==> src/rtl/alu_pkg.sv <==
// Shared ALU definitions: M-extension divide/remainder op codes, the divide
// sequencer state encoding, and op-class decode helpers.
package alu_pkg;

    localparam logic [5:0] OP_DIV   = 6'b100011;
    localparam logic [5:0] OP_DIVU  = 6'b100100;
    localparam logic [5:0] OP_REM   = 6'b100101;
    localparam logic [5:0] OP_REMU  = 6'b100110;
    localparam logic [5:0] OP_DIVW  = 6'b101000;
    localparam logic [5:0] OP_DIVUW = 6'b101001;
    localparam logic [5:0] OP_REMW  = 6'b101010;
    localparam logic [5:0] OP_REMUW = 6'b101011;

    typedef enum logic [2:0] {
        IDLE,
        PREP,
        ITER,
        FIX,
        DONE
    } divState_e;

    function automatic logic isDivOp(input logic [5:0] op);
        return op inside {OP_DIV, OP_DIVU, OP_REM, OP_REMU,
                          OP_DIVW, OP_DIVUW, OP_REMW, OP_REMUW};
    endfunction

    function automatic logic isWOp(input logic [5:0] op);
        return op inside {OP_DIVW, OP_DIVUW, OP_REMW, OP_REMUW};
    endfunction

    function automatic logic isSignedOp(input logic [5:0] op);
        return op inside {OP_DIV, OP_REM, OP_DIVW, OP_REMW};
    endfunction

    function automatic logic isRemOp(input logic [5:0] op);
        return op inside {OP_REM, OP_REMU, OP_REMW, OP_REMUW};
    endfunction

endpackage

==> src/rtl/div_core.sv <==
// Restoring shift/subtract divider datapath: load aligns the unsigned
// operands, each step retires one quotient bit into the low end of quoReg.
module div_core #(
    parameter int unsigned BUS_DATA_WIDTH = 64
) (
    input  logic                      clk,
    input  logic                      load,
    input  logic                      step,
    input  logic [BUS_DATA_WIDTH-1:0] dividend,
    input  logic [BUS_DATA_WIDTH-1:0] divisor,
    output logic [BUS_DATA_WIDTH-1:0] quotient,
    output logic [BUS_DATA_WIDTH-1:0] remainder
);

    localparam int unsigned W = BUS_DATA_WIDTH;

    logic [W-1:0] quoReg;
    logic [W-1:0] remReg;
    logic [W-1:0] divReg;
    logic [W:0]   shifted;
    logic [W:0]   trial;

    // Trial subtraction of the divisor from the shifted partial remainder;
    // trial[W] set means the subtraction went negative (restore).
    always_comb begin
        shifted = {remReg, quoReg[W-1]};
        trial   = shifted - {1'b0, divReg};
    end

    // Operand load and one restoring iteration per step.
    always_ff @(posedge clk) begin
        if (load) begin
            quoReg <= dividend;
            remReg <= '0;
            divReg <= divisor;
        end else if (step) begin
            quoReg <= {quoReg[W-2:0], ~trial[W]};
            remReg <= trial[W] ? shifted[W-1:0] : trial[W-1:0];
        end
    end

    assign quotient  = quoReg;
    assign remainder = remReg;

endmodule

==> src/rtl/div_sequencer.sv <==
// Multi-cycle integer divide/remainder sequencer for the execute stage.
// Optional feature: define DIV_RESULT_CACHE_EN to keep the last completed
// quotient/remainder pair and answer a matching request without iterating.
module div_sequencer
    import alu_pkg::*;
#(
    parameter int unsigned BUS_DATA_WIDTH = 64
) (
    input  logic                      clk,
    input  logic                      reset,
    input  logic                      inValid,
    input  logic [5:0]                inAluControl,
    input  logic [BUS_DATA_WIDTH-1:0] inDataReg1,
    input  logic [BUS_DATA_WIDTH-1:0] inDataReg2,
    input  logic [4:0]                inDestRegister,
    input  logic                      inFlush,
    output logic                      outStall,
    output logic                      outBusy,
    output logic                      outValid,
    output logic [BUS_DATA_WIDTH-1:0] outResult,
    output logic [4:0]                outDestRegister
);

    localparam int unsigned W  = BUS_DATA_WIDTH;
    localparam int unsigned CW = $clog2(W) + 1;

    function automatic logic [W-1:0] sext32(input logic [W-1:0] x);
        return {{(W-32){x[31]}}, x[31:0]};
    endfunction

    function automatic logic [W-1:0] fitWidth(input logic w, input logic [W-1:0] x);
        return w ? sext32(x) : x;
    endfunction

    divState_e     state, stateNext;
    logic [5:0]    opReg;
    logic [W-1:0]  aReg, bReg;
    logic [4:0]    destReg;
    logic [W-1:0]  qRes, rRes;
    logic [CW-1:0] cnt;

    logic          opW, opSigned, opRem;
    logic [W-1:0]  aExt, bExt, aMag, bMag, coreDividend, minNeg;
    logic          aNeg, bNeg, divZero, overflow;
    logic [W-1:0]  coreQuo, coreRem, qSigned, rSigned;
    logic          coreLoad, coreStep;
    logic          accept, cacheHit;
    logic [W-1:0]  hitQ, hitR;

    assign opW      = isWOp(opReg);
    assign opSigned = isSignedOp(opReg);
    assign opRem    = isRemOp(opReg);
    assign accept   = inValid && isDivOp(inAluControl) && !inFlush;

    // Operand extension, magnitudes, special-case detection and sign fix-up.
    // W dividends are parked in the upper half so 32 steps leave the
    // quotient in the low half.
    always_comb begin
        aExt = opW ? (opSigned ? sext32(aReg) : {{(W-32){1'b0}}, aReg[31:0]}) : aReg;
        bExt = opW ? (opSigned ? sext32(bReg) : {{(W-32){1'b0}}, bReg[31:0]}) : bReg;
        aNeg = opSigned && aExt[W-1];
        bNeg = opSigned && bExt[W-1];
        aMag = aNeg ? -aExt : aExt;
        bMag = bNeg ? -bExt : bExt;
        coreDividend = opW ? {aMag[31:0], {(W-32){1'b0}}} : aMag;
        minNeg   = opW ? {{(W-31){1'b1}}, {31{1'b0}}} : {1'b1, {(W-1){1'b0}}};
        divZero  = (bExt == '0);
        overflow = opSigned && (aExt == minNeg) && (bExt == '1);
        qSigned  = (aNeg ^ bNeg) ? -coreQuo : coreQuo;
        rSigned  = aNeg ? -coreRem : coreRem;
    end

    div_core #(
        .BUS_DATA_WIDTH(W)
    ) uCore (
        .clk      (clk),
        .load     (coreLoad),
        .step     (coreStep),
        .dividend (coreDividend),
        .divisor  (bMag),
        .quotient (coreQuo),
        .remainder(coreRem)
    );

`ifdef DIV_RESULT_CACHE_EN
    logic         cacheValid, cacheSigned, cacheW;
    logic [W-1:0] cacheA, cacheB, cacheQ, cacheR;

    assign cacheHit = cacheValid && (inDataReg1 == cacheA) && (inDataReg2 == cacheB) &&
                      (isSignedOp(inAluControl) == cacheSigned) &&
                      (isWOp(inAluControl) == cacheW);
    assign hitQ = cacheQ;
    assign hitR = cacheR;

    // Capture the pair only once an operation is actually delivered.
    always_ff @(posedge clk) begin
        if (!reset) begin
            cacheValid  <= 1'b0;
            cacheSigned <= 1'b0;
            cacheW      <= 1'b0;
            cacheA      <= '0;
            cacheB      <= '0;
            cacheQ      <= '0;
            cacheR      <= '0;
        end else if (state == DONE && !inFlush) begin
            cacheValid  <= 1'b1;
            cacheSigned <= opSigned;
            cacheW      <= opW;
            cacheA      <= aReg;
            cacheB      <= bReg;
            cacheQ      <= qRes;
            cacheR      <= rRes;
        end
    end
`else
    assign cacheHit = 1'b0;
    assign hitQ     = '0;
    assign hitR     = '0;
`endif

    // State register.
    always_ff @(posedge clk) begin
        if (!reset) state <= IDLE;
        else        state <= stateNext;
    end

    // Next-state, stall and datapath control; a flush overrides everything.
    always_comb begin
        stateNext = state;
        outStall  = 1'b0;
        coreLoad  = 1'b0;
        coreStep  = 1'b0;
        case (state)
            IDLE: begin
                if (accept) begin
                    outStall  = 1'b1;
                    stateNext = cacheHit ? DONE : PREP;
                end
            end
            PREP: begin
                outStall  = 1'b1;
                coreLoad  = 1'b1;
                stateNext = (divZero || overflow) ? DONE : ITER;
            end
            ITER: begin
                outStall = 1'b1;
                coreStep = 1'b1;
                if (cnt == CW'(1)) stateNext = FIX;
            end
            FIX: begin
                outStall  = 1'b1;
                stateNext = DONE;
            end
            DONE:    stateNext = IDLE;
            default: stateNext = IDLE;
        endcase
        if (inFlush) stateNext = IDLE;
    end

    // Request capture, iteration count and result registers.
    always_ff @(posedge clk) begin
        if (!reset) begin
            opReg   <= '0;
            aReg    <= '0;
            bReg    <= '0;
            destReg <= '0;
            qRes    <= '0;
            rRes    <= '0;
            cnt     <= '0;
        end else begin
            case (state)
                IDLE: begin
                    if (accept) begin
                        opReg   <= inAluControl;
                        aReg    <= inDataReg1;
                        bReg    <= inDataReg2;
                        destReg <= inDestRegister;
                        if (cacheHit) begin
                            qRes <= hitQ;
                            rRes <= hitR;
                        end
                    end
                end
                PREP: begin
                    cnt <= opW ? CW'(32) : CW'(W);
                    if (divZero) begin
                        qRes <= '1;
                        rRes <= fitWidth(opW, aExt);
                    end else if (overflow) begin
                        qRes <= fitWidth(opW, aExt);
                        rRes <= '0;
                    end
                end
                ITER: cnt <= cnt - CW'(1);
                FIX: begin
                    qRes <= fitWidth(opW, qSigned);
                    rRes <= fitWidth(opW, rSigned);
                end
                default: ;
            endcase
        end
    end

    assign outValid        = (state == DONE) && !inFlush;
    assign outBusy         = (state != IDLE);
    assign outResult       = opRem ? rRes : qRes;
    assign outDestRegister = destReg;

endmodule

==> config.mk <==
export PLATFORM = ihp-sg13g2
export DESIGN_NAME = div_sequencer
export DESIGN_NICKNAME = d
export VERILOG_FILES = /design/src/rtl/alu_pkg.sv /design/src/rtl/div_core.sv /design/src/rtl/div_sequencer.sv
export SDC_FILE = /design/constraint.sdc
export NUM_CORES = 2
export LEC_CHECK = 0
export BUFFER_PORTS_ARGS = -buffer_cell sg13g2_buf_2
export CORE_MARGIN = 22
export CORE_UTILIZATION = 65
export CTS_BUF_LIST = sg13g2_buf_2 sg13g2_buf_4 sg13g2_buf_8
export DETAILED_ROUTE_END_ITERATION = 6
export PLACE_DENSITY = 0.84
export SLEW_MARGIN = 5
export SYNTH_ARGS = -nofsm -noshare
export SYNTH_HDL_FRONTEND = slang
export SYNTH_SLANG_ARGS = --single-unit
==> constraint.sdc <==
create_clock -name clk -period 5.1 [get_ports clk]
set_input_delay 0.51 -clock clk [delete_from_list [all_inputs] [get_ports clk]]
set_output_delay 0.51 -clock clk [all_outputs]
set_load 0.1 [all_outputs]
Yosys cells after proc, flatten, opt, wreduce, memory -nomap -nowiden
Cells that the tools add are included.

Register bits: 469. Input port bits: 143. Output and inout bits: 72. Logic and storage cells: 102.

Add/sub/neg operators: 6. Equal/unequal tests: 25. Muxes and demuxes: 33. Bitwise gates (word level): 3. Reductions and logical operators: 24.

Operator list (number): 64-bit two-way mux (20); 64-bit negation (4); 64-bit case mux with 2 select lines (2); 6-bit equality test (second input constant) (15); 65-bit by 64-bit subtractor with 65-bit output (1); 64-bit equality test (1); 64-bit equality test (second input constant) (1); 64-bit logical NOT (1); 63-bit two-way mux (1); 7-bit case mux with 2 select lines (1); 3-bit case mux with 4 select lines (1); 4-bit nonzero test (3); 3-bit two-way mux (3); 8-bit nonzero test (1); 7-bit by 1-bit equality test with 1-bit output (second input constant) (1); 1-bit logical AND (7); 7-bit two-way mux (1); 7-bit by 1-bit subtractor with 7-bit output (second input constant) (1); 3-bit by 2-bit equality test with 1-bit output (second input constant) (2); 2-bit AND reduction (3); 2-bit nonzero test (3); 2-bit inequality test (second input constant) (2); 3-bit by 1-bit equality test with 1-bit output (second input constant) (1); 3-bit equality test (second input constant) (1); other kinds (11) (14).

Longest topological paths before layout
Depth in word-level cells: 10. Mapped depth: 30. Mapped depth without buffers: 20.

Modules after synthesis
From an unflattened synthesis, not the netlist that was laid out.

Cell total of the unflattened synthesis: 4305. Area, all modules: 62010.0 um^2.

Modules (own cells, without submodules): div_sequencer (times used 1, cells each 2738, area an instance 39225.0 um^2); div_core (times used 1, cells each 1567, area an instance 22784.9 um^2).

Least setup slack after synthesis
Ideal clock, no wire load.

Kind: reg-to-reg. Start point: reg aReg[0]. End point: reg qRes[60]. Setup time: 0.127 ns. Arrival time: 3.176 ns. Path slack: 1.797 ns. Stages on the path, launching flop included: 31. Path buffers: 12. Cells stage by stage: dfrbpq_1 > buf_8 > nor4_2 > nand3_1 > buf_2 > or4_1 > buf_1 > or3_1 > buf_4 > nor3_2 > and2_1 > and3_1 > buf_2 > nand3_1 > buf_2 > nor4_1 > and2_1 > buf_4 > nand3_1 > buf_4 > or4_1 > buf_4 > nor4_1 > nor2_1 > nor2_2 > buf_8 > nand4_1 > buf_4 > or2_1 > buf_4 > o21ai_1.

Cells in the longest elaborated chain, start to end: 7.

Ends and longest elaborated chain: from (decl) (RTL line div_sequencer.sv:37) `logic [W-1:0] aReg, bReg;`; from (signal assigned) (RTL line div_sequencer.sv:175) `aReg <= inDataReg1;`; 64-bit two-way mux (RTL line div_sequencer.sv:59) `aExt = opW ? (opSigned ? sext32(aReg) : {{(W-32){1'b0}}, aReg[31:0]}) : aReg;`; 64-bit two-way mux (*) (RTL line div_sequencer.sv:59); 64-bit equality test (*) (RTL line div_sequencer.sv:68) `overflow = opSigned && (aExt == minNeg) && (bExt == '1);`; 1-bit logical AND (*) (2 in a row) (RTL line div_sequencer.sv:68); 3-bit inequality test (no line) (*); 2-bit AND reduction (no line) (*); to (signal assigned) (RTL line div_sequencer.sv:179) `qRes <= hitQ;`; to (signal assigned) (RTL line div_sequencer.sv:190) `qRes <= fitWidth(opW, aExt);`; to (signal assigned) (RTL line div_sequencer.sv:196) `qRes <= fitWidth(opW, qSigned);`; to (decl) (RTL line div_sequencer.sv:39) `logic [W-1:0] qRes, rRes;`.

Every way passes the cells marked *; elsewhere a longest branch is shown, timed or not. A chain may end at the register's enable or synchronous reset.

Worst setup path in the final report
Start point: reg aReg[0]. End point: reg rRes[14].

Cells in the longest elaborated chain, start to end: 7.

Ends and longest elaborated chain: 64-bit two-way mux (RTL line div_sequencer.sv:59); 64-bit two-way mux (*) (RTL line div_sequencer.sv:59); 64-bit equality test (*) (RTL line div_sequencer.sv:68); 1-bit logical AND (*) (2 in a row) (RTL line div_sequencer.sv:68); 3-bit inequality test (no line) (*); 2-bit AND reduction (no line) (*); to (signal assigned) (RTL line div_sequencer.sv:180) `rRes <= hitR;`; to (signal assigned) (RTL line div_sequencer.sv:188) `rRes <= fitWidth(opW, aExt);`; to (signal assigned) (RTL line div_sequencer.sv:197) `rRes <= fitWidth(opW, rSigned);`; to (decl) (RTL line div_sequencer.sv:39).

Marks and branches as above.

==> results.yml <==
floorplan:
  ios: 215
  coreArea_sq_um: 90300
  die-width_um: 347
  start_util_pct: 65.9
  num_rows: 79
  tap-cell-count: 0
  die-area_sq_um: 120000
  die_y_um: 347
grt:
  grt_overflow: 0
  antenna_found_initial: 0
  grt_max_degree: 17
  grt_usage_pct: 14.1
  grt_pass1_vias: 28500
  grt_first_pass_wirelength_um: 201000
route:
  via_count: 29500
  wl_metal2_um: 65500
  drtIter0Drc: 2402
  drtAntennaViolNets: 0
  first_pass_iters: 5
  via_per_inst: 6.31
  wl_metal4_um: 10600
  drc: 0
  wl_per_cell_um: 28.4
  wl_metal3_um: 55900
  finalWirelength_um: 133000
clocking:
  cts_root_buffer: "buf_8"
  cts_buffers: 76
  cts_tree: "built"
  cts_setup_buffers: 0
  numClockSinks: 469
  clk_path_buf_depth: 3
  postCtsResizedCells: 0
  cts.htree.levels: 4
  path_clk_slew_ns: 0.03
  holdBufCountCts: 0
  clk_latency_ns: 0.39
worst_hold_path:
  worstHoldStart: "opReg[4]"
  hp-class: "flip-flop to flip-flop"
flow_run:
  cap_violations: 0
sta:
  fin_worst_skew_ns: 0.0252
  hold_viol: 0
  setup_violations: 0
  period_share_pct: 82.5
  worstMarginPinSlew_ns: 0.643
  tns_ns: 0
  rsz0062_at_grt: "false"
  max-slew-margin-rel_pct: 74.4
  maxSlewViolCount: 0
  drv_fanout: 1
  fmax_mhz: 238
  fin_crit_ns: 4.21
yosys:
  synthFlopType: "dfrbpq_1"
  yosysSeqAreaShare_pct: 38.6
  synth_cells: 4129
  yosysWarnings: 1
  syn-cell-area_sq_um: 59500
  synth.avg_cell_area_sq_um: 14.4
  ys_types: 40
  ys_seq_elements: 469
final_layout:
  final_nets: 4805
  area_growth_pct: 8.31
  layout_common_cells: "dfrbpq_1, tiehi, o21ai_1, nand2_1, nor2_1"
  num_antenna_cells: 0
  final_util_pct: 71.4
  drive_above_1_share_pct: 7.22
setup_path:
  startpoint: "aReg[0]"
  critPathSlowestCell: "dfrbpq_1"
  cp.required_ns: 5.37
  critical_path.cell_chain: "nor4_2 > nand3_1 > or4_1 > or3_1 > nor3_2 > and2_1 > and3_1 > nand3_1 > nor4_1 > and2_1 > nand3_1 > or4_1 > nor4_1 > nor2_1 > or2_1 > buf_1 > buf_1 > buf_1 > buf_1 > buf_1 > a221oi_1 > nor3_1"
  path_class: "flip-flop to flip-flop"
  worstPathMaxFanout: 8
  cp_slowest_stage_delay_ns: 0.27
  rr_startpoint: "aReg[0]"
  startpoint_type: "flip-flop"
  crit_arrival_ns: 4.47
  cpMostUsedCell: "buf_1"
  end_kind: "flip-flop"
power_and_ir_drop:
  p_total_mw: 8.23
  p_leak_nw: 1940
  ir_drop_mv: 3.24
  p_per_area_nw_per_um2: 128
status:
  violations: "fanout limit"
  status: "finished, violations left"
placed_design:
  io_buffer_count: 214
  place_hpwl_um: 107000
  finalWeightedCongestion: 0.566
-- where the power goes --
group          switching [mW]  internal (mW)
clock                   0.978           1.17
combinational           0.583          0.375
sequential             0.0611           5.07
-- state kept, by name, indices dropped and copies added (netlist names) --
register	cells
aReg	64
bReg	64
cnt	7
opReg	6
outDestRegister	5
qRes	64
rRes	64
state	3
uCore.divReg	64
uCore.quotient	64
uCore.remainder	64
-- cell families after synthesis --
kind of cell | count (synthesis) | share of synthesized area [%]
AND/OR/NAND/NOR | 1431 | 20.6
AO/OA/AOI/OAI | 929 | 15.6
buffers and inverters | 709 | 9.35
flip-flops | 469 | 38.6
XOR/XNOR | 355 | 8.66
multiplexers | 235 | 7.17
other | 1 | 0.0122
-- worst paths after layout --
check,end,slack (ns),cells after the start
max,rRes[14],0.89,22
max reg2reg,rRes[14],0.89,22
min,opReg[4],0.28,1
min reg2reg,opReg[4],0.28,1
-- stage by stage --
| stage | hold WS [ns] | area, sq um | std cells | setup slack, ns |
|---|---|---|---|---|
| 6_report | 0.276 | 64500 | 4668 | 0.893 |
| 5_1_grt | 0.273 | 64500 | 4668 | 0.540 |
| 4_1_cts | 0.278 | 64500 | 4668 | 0.954 |
| 3_5_place_dp | 0.267 | 62500 | 4584 | 0.994 |
| 3_3_place_gp | 0.266 | 62500 | 4584 | 1.11 |
| 2_1_floorplan | 0.256 | 62900 | 4597 | 1.80 |
-- cell type report --
type	count	area, sq um
fillers	4315	25800
clock inverters	3	16.3
flip-flops and latches	469	23000
tie cells	469	3400
repair buffers	550	4380
clock buffers	81	1910
inverters	146	802
multi-input cells	2950	31000
-- cell usage after synthesis (all sizes together) (98+ instances only) --
master  count  area (sq um)
buf       563          4760
dfrbpq    469         23000
o21ai     417          3780
nand2     360          2630
nor2      354          2590
a21oi     282          2560
xnor2     257          3730
mux2      235          4270
and2      182          1650
inv       146           802
nor3      137          1300
nand2b    106           989
a221oi    102          1480
xor2       98          1420
-- metal layers --
| metal | GRT usage (%) | part of all wire, % | vias to the layer above |
|---|---|---|---|
| Metal5 | 0.132 | 0.43 | - |
| Metal4 | 1.05 | 8.0 | 41 |
| Metal1 | - | - | 14700 |
| Metal3 | 21.4 | 42 | 1334 |
| Metal2 | 35.4 | 49 | 13400 |
-- critical path, delay by kind of cell, from the launching register on --
| kind | cells | cell delay, ns |
|---|---|---|
| DFF | 1 | 0.27 |
| AOI/OAI and AO/OA | 1 | 0.12 |
| and+or+nand+nor | 16 | 2.95 |
| buffers and inverters | 5 | 0.75 |
Power figures use the tool's default switching activity.
